===== config.mk =====
export PLATFORM = ihp-sg13g2
export DESIGN_NAME = demux1x4_fifo_flat
export DESIGN_NICKNAME = d
export VERILOG_FILES = /design/src/rtl/demux1x4_fifo_pkg.sv /design/src/rtl/demux1x4_fifo_if.sv /design/src/rtl/demux1x4_fifo_fifo_canal.sv /design/src/rtl/demux1x4_fifo.sv /design/src/flat_wrapper.sv
export SDC_FILE = /design/constraint.sdc
export NUM_CORES = 1
export LEC_CHECK = 0
export ABC_AREA = 0
export BUFFER_PORTS_ARGS = -buffer_cell sg13g2_buf_2
export CORE_MARGIN = 25
export CORE_UTILIZATION = 35
export CTS_CLUSTER_SIZE = 8
export DETAILED_ROUTE_END_ITERATION = 16
export PLACE_DENSITY = 0.62
export SLEW_MARGIN = 20
export SYNTH_ARGS = -nofsm -noshare
export SYNTH_HDL_FRONTEND = slang
export SYNTH_SLANG_ARGS = --single-unit

===== constraint.sdc =====
create_clock -name clk -period 13.22 [get_ports clk]
set_clock_uncertainty 0.15 [all_clocks]
set_input_delay 0.661 -clock clk [delete_from_list [all_inputs] [get_ports clk]]
set_output_delay 0.661 -clock clk [all_outputs]
set_load 0.01 [all_outputs]

===== src/rtl/demux1x4_fifo_pkg.sv =====
// Shared definitions for the 1-to-4 result distributor.
//   DATA_W_DEF : default word width
//   DEPTH_DEF  : default entries per channel FIFO
//   N_CANALES  : number of destination channels
//   SEL_W      : width of the destination tag
//   CAN_*      : SEL encoding of each destination
package demux1x4_fifo_pkg;
  localparam int DATA_W_DEF = 32;
  localparam int DEPTH_DEF  = 2;
  localparam int N_CANALES  = 4;
  localparam int SEL_W      = 2;

  localparam logic [SEL_W-1:0] CAN_RF  = 2'b00;
  localparam logic [SEL_W-1:0] CAN_MEM = 2'b01;
  localparam logic [SEL_W-1:0] CAN_IO  = 2'b10;
  localparam logic [SEL_W-1:0] CAN_DBG = 2'b11;
endpackage


===== src/rtl/demux1x4_fifo_if.sv =====
// Bus bundle of the distributor: tagged input stream plus four output channels.
//   SEL/in_data/in_valid/in_ready : input word, destination tag, handshake
//   out_data/out_valid/out_ready  : channel k at slice k of each vector
//   ocup                          : per-channel occupancy, OCC_W bits each
// slave is the distributor side, master is the producer/consumer side.
interface demux1x4_fifo_if
  import demux1x4_fifo_pkg::*;
#(
  parameter int DATA_W = DATA_W_DEF,
  parameter int OCC_W  = 2
);
  logic [SEL_W-1:0]            SEL;
  logic [DATA_W-1:0]           in_data;
  logic                        in_valid;
  logic                        in_ready;
  logic [N_CANALES*DATA_W-1:0] out_data;
  logic [N_CANALES-1:0]        out_valid;
  logic [N_CANALES-1:0]        out_ready;
  logic [N_CANALES*OCC_W-1:0]  ocup;

  modport slave (
    input  SEL, in_data, in_valid, out_ready,
    output in_ready, out_data, out_valid, ocup
  );

  modport master (
    output SEL, in_data, in_valid, out_ready,
    input  in_ready, out_data, out_valid, ocup
  );
endinterface


===== src/rtl/demux1x4_fifo_fifo_canal.sv =====
// Single-channel synchronous FIFO with registered head word.
//   clk, reset : system clock, async active-high reset
//   i_push     : write i_data (ignored when full)
//   i_pop      : drop head word (ignored when empty)
//   o_full     : occupancy == DEPTH
//   o_empty    : occupancy == 0
//   o_occ      : current occupancy
//   o_head     : head word; holds the last head when empty, 0 after reset
module fifo_canal #(
  parameter  int DATA_W = 32,
  parameter  int DEPTH  = 2,
  localparam int PTR_W  = $clog2(DEPTH),
  localparam int OCC_W  = $clog2(DEPTH + 1)
) (
  input  logic              clk,
  input  logic              reset,
  input  logic              i_push,
  input  logic [DATA_W-1:0] i_data,
  input  logic              i_pop,
  output logic              o_full,
  output logic              o_empty,
  output logic [OCC_W-1:0]  o_occ,
  output logic [DATA_W-1:0] o_head
);
  logic [DATA_W-1:0] r_mem [DEPTH];
  logic [PTR_W-1:0]  r_wr_ptr;
  logic [PTR_W-1:0]  r_rd_ptr;
  logic [OCC_W-1:0]  r_occ;
  logic [DATA_W-1:0] r_head;

  logic              w_push;
  logic              w_pop;
  logic [PTR_W-1:0]  w_rd_nxt;

  assign o_full   = (r_occ == OCC_W'(DEPTH));
  assign o_empty  = (r_occ == '0);
  assign w_push   = i_push && !o_full;
  assign w_pop    = i_pop && !o_empty;
  assign w_rd_nxt = r_rd_ptr + PTR_W'(1);

  always_ff @(posedge clk or posedge reset) begin
    if (reset) begin
      for (int i = 0; i < DEPTH; i++) r_mem[i] <= '0;
      r_wr_ptr <= '0;
      r_rd_ptr <= '0;
      r_occ    <= '0;
      r_head   <= '0;
    end else begin
      if (w_push) begin
        r_mem[r_wr_ptr] <= i_data;
        r_wr_ptr        <= r_wr_ptr + PTR_W'(1);
      end
      if (w_pop) r_rd_ptr <= w_rd_nxt;

      if (w_push && !w_pop)      r_occ <= r_occ + OCC_W'(1);
      else if (w_pop && !w_push) r_occ <= r_occ - OCC_W'(1);

      // Head register tracks the entry at the read pointer after this edge.
      // When the FIFO is (or becomes) empty it keeps its old value.
      if (w_push && o_empty)
        r_head <= i_data;
      else if (w_pop && w_push && r_occ == OCC_W'(1))
        r_head <= i_data;  // sole entry leaves while the new word lands behind it
      else if (w_pop && r_occ > OCC_W'(1))
        r_head <= r_mem[w_rd_nxt];
    end
  end

  assign o_occ  = r_occ;
  assign o_head = r_head;
endmodule


===== src/rtl/demux1x4_fifo.sv =====
// Registered 1-to-4 result distributor. Each accepted word is steered by SEL
// into one of four channel FIFOs (register file, memory buffer, I/O, debug).
//   clk, reset : system clock, async active-high reset
//   bus        : slave side of demux1x4_fifo_if (input stream, four outputs)
// in_ready depends only on stored state and SEL, never on out_ready.
module demux1x4_fifo
  import demux1x4_fifo_pkg::*;
#(
  parameter int DATA_W = DATA_W_DEF,
  parameter int DEPTH  = DEPTH_DEF
) (
  input logic             clk,
  input logic             reset,
  demux1x4_fifo_if.slave  bus
);
  localparam int OCC_W = $clog2(DEPTH + 1);

  logic [N_CANALES-1:0]        w_full;
  logic [N_CANALES-1:0]        w_empty;
  logic [N_CANALES-1:0]        w_push;
  logic [OCC_W-1:0]            w_occ  [N_CANALES];
  logic [DATA_W-1:0]           w_head [N_CANALES];
  logic [N_CANALES*OCC_W-1:0]  w_ocup;
  logic [N_CANALES*DATA_W-1:0] w_out_data;

  for (genvar k = 0; k < N_CANALES; k++) begin : g_canal
    assign w_push[k] = bus.in_valid && (bus.SEL == SEL_W'(k)) && !w_full[k];

    fifo_canal #(
      .DATA_W (DATA_W),
      .DEPTH  (DEPTH)
    ) u_fifo (
      .clk     (clk),
      .reset   (reset),
      .i_push  (w_push[k]),
      .i_data  (bus.in_data),
      .i_pop   (bus.out_ready[k]),
      .o_full  (w_full[k]),
      .o_empty (w_empty[k]),
      .o_occ   (w_occ[k]),
      .o_head  (w_head[k])
    );
  end

  always_comb begin
    w_ocup     = '0;
    w_out_data = '0;
    for (int k = 0; k < N_CANALES; k++) begin
      w_ocup[k*OCC_W +: OCC_W]       = w_occ[k];
      w_out_data[k*DATA_W +: DATA_W] = w_head[k];
    end
  end

  assign bus.in_ready  = !w_full[bus.SEL];
  assign bus.out_valid = ~w_empty;
  assign bus.ocup      = w_ocup;
  assign bus.out_data  = w_out_data;
endmodule


===== src/flat_wrapper.sv =====
// flat-port wrapper written by rule: the top's interface ports become plain ports
module demux1x4_fifo_flat import demux1x4_fifo_pkg::*;
#(
  parameter int DATA_W = DATA_W_DEF,
  parameter int DEPTH  = DEPTH_DEF
)
  (clk, reset, bus_SEL, bus_in_data, bus_in_valid, bus_out_ready, bus_in_ready, bus_out_data, bus_out_valid, bus_ocup);
  demux1x4_fifo_if #(.DATA_W(DATA_W), .OCC_W(($clog2(DEPTH + 1)))) bus_i ();
  input logic clk;
  input logic reset;
  input wire logic [$bits(bus_i.SEL)-1:0] bus_SEL;
  input wire logic [$bits(bus_i.in_data)-1:0] bus_in_data;
  input wire logic [$bits(bus_i.in_valid)-1:0] bus_in_valid;
  input wire logic [$bits(bus_i.out_ready)-1:0] bus_out_ready;
  output wire logic [$bits(bus_i.in_ready)-1:0] bus_in_ready;
  output wire logic [$bits(bus_i.out_data)-1:0] bus_out_data;
  output wire logic [$bits(bus_i.out_valid)-1:0] bus_out_valid;
  output wire logic [$bits(bus_i.ocup)-1:0] bus_ocup;
  assign bus_i.SEL = bus_SEL;
  assign bus_i.in_data = bus_in_data;
  assign bus_i.in_valid = bus_in_valid;
  assign bus_i.out_ready = bus_out_ready;
  assign bus_in_ready = bus_i.in_ready;
  assign bus_out_data = bus_i.out_data;
  assign bus_out_valid = bus_i.out_valid;
  assign bus_ocup = bus_i.ocup;
  demux1x4_fifo #(.DATA_W(DATA_W), .DEPTH(DEPTH)) u_core (.clk(clk), .reset(reset), .bus(bus_i));
endmodule

-- Word-level counts from Yosys, hierarchy flattened
Index checks and enable logic that the tools add are counted.
- output and inout port bits: 141
- word-level logic and storage cells: 197
- bits in writable memories: 0
- bits in read-only memories: 0
- memories kept: 0
- input bits: 41
- bits in latches: 0
- bits in registers: 400
- multiply operators: 0
- shift-type cells: 0
- bitwise logic cells: 9
- muxes and demuxes: 46
- equality and inequality tests: 11
- $lt $le $gt $ge: 17
- add/subtract/negate cells: 16
- reduce and logical (&&, ||, !) cells: 74
- div/mod/pow operators: 0
- operator list (operator ; number):
    $mux W32 ; 28
    $bwmux W64 ; 4
    $demux W32 S1 ; 4
    $logic_and A1 B1 Y1 ; 44
    $logic_not A1 Y1 ; 17
    $ge A2 B2 Y1 const B ; 8
    $mux W2 ; 8
    $not A1 Y2 ; 8
    $eq A2 B2 Y1 const B ; 6
    $reduce_bool A3 Y1 ; 4
    $eq A2 B1 Y1 const B ; 5
    $logic_not A2 Y1 ; 5
    $add A1 B1 Y1 const B ; 8
    $add A2 B1 Y2 const B ; 4
    $gt A2 B1 Y1 const B ; 4
    $lt A2 B1 Y1 const B ; 4
    $reduce_bool A2 Y1 ; 4
    $sub A2 B1 Y2 const B ; 4
    $not A4 Y4 ; 1
    $lt A2 B3 Y1 const B ; 1
    $bmux W1 S2 ; 1
    $mux W1 ; 1

-- Logic depth before layout (Yosys ltp)
- depth in word-level cells: 8
- gate-level depth with buffers: 8
- depth with buffers taken out: 4

-- Hierarchy
Synthesis repeated with hierarchy kept, for this count alone.
- cells, all modules: 1217
- area, all modules: 33842.2 um2
- by module, submodules not included (module ; instances ; cells each ; seq. area each (um2) ; area each (um2)):
    fifo_canal ; 4 ; 301 ; 4898.9 ; 8429.7
    demux1x4_fifo ; 1 ; 13 ; 0.0 ; 123.4

-- Least setup slack after synthesis
No wires, ideal clock.
- kind: input-to-output
- start point: input bus_SEL[0]
- end point: output bus_in_ready
- buffers on the path: 1
- required time: 12.409 ns
- slack: 11.440 ns
- cell stages on the path: 3
- data arrival time: 0.969 ns
- cell sequence: buf_16 > mux4_1 > inv_1
- cells in the longest elaborated chain, start to end: 3
- RTL lines (what ; line ; source):
    start: declaration ; flat_wrapper.sv:11 ; input wire logic [$bits(bus_i.SEL)-1:0] bus_SEL;
    $bmux W1 S2 ; demux1x4_fifo.sv:54 ; assign bus.in_ready = !w_full[bus.SEL];
    $mux W1 (not written as such) ; demux1x4_fifo.sv:54 ;
    $logic_not A1 Y1 ; demux1x4_fifo.sv:54 ;
    end: declaration ; flat_wrapper.sv:15 ; output wire logic [$bits(bus_i.in_ready)-1:0] bus_in_ready;
Every way passes these cells. The select of a mux whose other input is x is not followed.

==> results.txt <==
The flow ran to the end, and the final reports show no timing, DRC or antenna violations. The number of failing setup endpoints in the final timing report came out at 0. Static timing analysis puts the maximum clock frequency at between 300 and 400 MHz. The antenna cell count came out at 0. The number of antenna violations at the first check in global routing is 0. The area growth from synthesis to layout is 12.2%. Fill cells in the final layout number between 5k and 6k. The nature of the critical path endpoint is an asynchronous set/reset pin. In this run the worst hold path is classified as flip-flop to flip-flop.

In this design, the critical path's most frequently occurring cell is sg13g2_buf_1. The simple-gate portion of the synthesized area is between 7 and 8%. The well-tap cell count came out at 0.

The layout cell share with drive strength beyond 1 came out at between 10% and 20%. Sequential cells account for between 50% and 60% of the total power. The clock slew seen by the registers of the worst setup and hold paths came out at around 0.03 ns.

The area fraction in compound gates after synthesis is under 10%. After clock tree synthesis, the setup repair step added 0 buffers. The total area inside the core boundary comes to 0.0964 mm^2. The longest individual stage delay on the worst path came out at slightly below 0.3 ns. The violation count after the first detailed-route iteration is 457. The sum of negative setup slack is 0 ns.

The via count of the first global-routing pass is around 13k. The total routing resource utilization after global routing came out at 6.55%. The cell taking the most area after synthesis is sg13g2_dfrbpq_1.

The number of placement rows is 82. The signal arrival time at the worst endpoint came out at 2.61 ns. The post-synthesis cell type count is 30. The largest voltage drop on the vdd net came out at a little over 1 mV.

The net count of the finished layout is approximately 1.9k. The maximum clock path buffer count is 3. The share of synthesized area occupied by flip-flops and latches is about 58%. The worst hold slack is 0.150 ns. The post-synth net total is between 1.5k and 2k. The gate count after technology mapping is 1,534. The floorplan step defined a die boundary enclosing around 0.13 mm^2. The number of placed instances, taps included, is around 1.8k. The largest net degree at the start of global routing is 9. The weighted congestion at the end of routability-driven global placement is approximately 0.54. For this design the top-level I/O count stands at between 150 and 200. The largest driver fanout on the critical path is 8. The part of the total power dissipated in combinational logic came out at ~21%. The synthesized design devotes to its leading area cell type 57.7% of total area. The non-filler instance count after layout came out at approximately 1.9k. Traced cell by cell, the critical path runs through buf_2 > inv_1 > buf_1 > buf_1 > buf_1 > buf_1 > buf_1 > buf_1 > buf_1 > buf_1. After synthesis, the mean cell area works out to between 20 and 25 um^2.

For the finished layout, the period the worst path requires is 2.64 ns. The worst slew margin relative to its limit came out at between 70% and 80%. The tree is rooted in a sg13g2_buf_16. The tool flagged a number of max-cap violations equal to 0. The number of instances resized during post-cts repair is 0.

The Metal3 routed wirelength came out at 33.0 mm. By area, the combinational part of the netlist is dominated by multiplexers. The Metal2 routed wirelength after detailed routing is approximately 33 mm.

The total clock sinks came out at 400. In the synthesized netlist, the cells that appear most often are sg13g2_dfrbpq_1, sg13g2_mux2_1, sg13g2_o21ai_1. Power spread over the standard cell area amounts to about 120 mW/mm^2.

Counting the buffers created by CTS gives 59. The antenna violation net count after detailed routing came out at 0. The count of hold buffers inserted by post-cts repair came out at 0. By area the synthesized netlist is led by sg13g2_dfrbpq_1, sg13g2_mux2_1, sg13g2_o21ai_1. The detailed-route DRC error count is 0. In this run the power spent charging and discharging nets is roughly 980 uW. Summed over all layers, the routed wires come to roughly 66 mm. The most frequent cell after synthesis is sg13g2_dfrbpq_1. At the pin with the least slew margin, the transition time is slightly above 0.7 ns. The count of yosys warnings during synthesis is 1. The number of buffer cells added on primary ports is about 180. The first-pass GRT wire length is 101 mm.

The analysis attributes to cell leakage a power of ~3900 nW. The final count of pins violating max slew came out at 0. TritonCTS built the clock tree. On the critical path, the stage with the largest delay is an instance of sg13g2_buf_1.

The total count of hold-check failures in the final report came out at 0. The parity-gate share of the synthesized area counting xor and xnor cells is 0.299%. The starting density of the core is about a third. The flip-flop and latch count after synthesis is 400. The mux share of post-synthesis cell area came out at approximately a fifth.

The routed design uses 317 um of Metal4 wire. The switching part of the total came out at 21.4%. The H-tree was split into 3 levels. The most used flip-flop cell after synthesis is sg13g2_dfrbpq_1. The critical path in this run is classified as input pin to asynchronous set/reset pin. The clock network power share is a little under a quarter. Measured along the y axis, the die boundary spans about 360 um. The combined area of all synthesized cells came out at between 0.03 and 0.04 mm^2. The total power draw came out at 4.59 mW.

The total congestion overflow after global routing came out at 0. The first-pass iteration count of the detailed router came out at 4. Dividing the detail-routed wire length by the instance count gives around 36 um. The source-to-sink clock delay at the later pin of the worst-skew pair came out at about 0.28 ns.

The ratio of final minimum period to clock period came out at approximately 20%. The total number of vias came out at ~12k. The number of max-fanout violations in the final report is 0. The worst setup path is launched from an input pin.

The internal power of the cells is around 3.6 mW. Detailed placement finished with a half-perimeter wire length of around 52 mm. The width of the chip is 362 um. The detailed-route vias per instance came out at about 6.4. For the worst setup path, the data required time is 13.20 ns. Setup repair after global routing left no endpoint under its margin.
## layout make-up
type / count / area [um^2] / share of cell area (%)
inverters: 6 / 32.7 / 0.0857
flip-flops and latches: 400 / 19600 / 51.4
repair buffers: 403 / 3250 / 8.53
multi-input cells: 982 / 12300 / 32.2
clock buffers: 65 / 2950 / 7.73
## worst paths after layout
kind                            slack [ns]  depth (start not counted)                                   to                         startpoint
max in group clk                     10.64                          7  u_core.g_canal[2].u_fifo.o_head[20]                         bus_SEL[0]
min in group asynchronous             0.51                          2   u_core.g_canal[0].u_fifo.r_mem[36]                              reset
worst min-delay path                  0.15                          1    u_core.g_canal[2].u_fifo.r_wr_ptr  u_core.g_canal[2].u_fifo.r_wr_ptr
worst max register to register       11.03                          8   u_core.g_canal[3].u_fifo.r_mem[21]  u_core.g_canal[3].u_fifo.o_occ[1]
worst min register to register        0.15                          1    u_core.g_canal[2].u_fifo.r_wr_ptr  u_core.g_canal[2].u_fifo.r_wr_ptr
worst max-delay path                 10.58                         10   u_core.g_canal[2].u_fifo.r_mem[53]                              reset
## power by group through the flow
| stage | combinational [mW] | sequential [mW] | clock (mW) |
|---|---|---|---|
| finish | 0.939 | 2.58 | 1.08 |
| detailed placement | 0.950 | 2.59 | 0 |
| global route | 1.05 | 2.62 | 1.13 |
| floorplan | 0.652 | 2.58 | 0 |
| global placement | 0.936 | 2.58 | 0 |
| CTS | 0.955 | 2.58 | 1.08 |
## routing by layer
metal	share of wire, %	GRT usage [%]
Metal4	0.48	0
Metal2	50	14.6
Metal5	0	0
Metal3	50	11.9
## placed cells by master (no fill, tap or decap), drive strengths merged
cell type	netlist	layout
nand3	1	1
mux4	1	1
nand3b	4	4
or2	4	4
dfrbpq	400	400
and2	6	6
inv	6	6
nor2b	133	133
nor4	1	1
a21o	1	1
xnor2	4	4
mux2	385	385
nor2	10	10
xor2	3	3
o21ai	143	143
nand2b	2	2
buf	116	468
nor3	9	9
a21oi	137	137
nand2	138	138
## worst max-delay path, delay by kind of cell
kind / cells / cell delay, ns
buf+inv: 10 / 1.95
## registers in the layout, summed over array words and instances, names as in the netlist
name	flops
u_core.g_canal.u_fifo.r_mem	256
u_core.g_canal.u_fifo.o_head	128
u_core.g_canal.u_fifo.o_occ	8
u_core.g_canal.u_fifo.r_rd_ptr	4
u_core.g_canal.u_fifo.r_wr_ptr	4
## cells by family after synthesis
kind of cell	Yosys count
AOI/OAI and AO/OA	281
and+or+nand+nor	308
DFF	400
buffers and inverters	152
xor gates and xnor gates	7
muxes	386
## metrics by stage
stage	instance area [um^2]	utilization [%]	setup WS, ns
3_5_place_dp	35200	36.5	10.32
6_report	38100	39.5	10.58
4_1_cts	38100	39.5	10.64
5_1_grt	38100	39.5	10.46
3_3_place_gp	35200	36.5	10.38
2_1_floorplan	34000	-	5.47
Note: power is estimated with default switching activity, not from simulation.
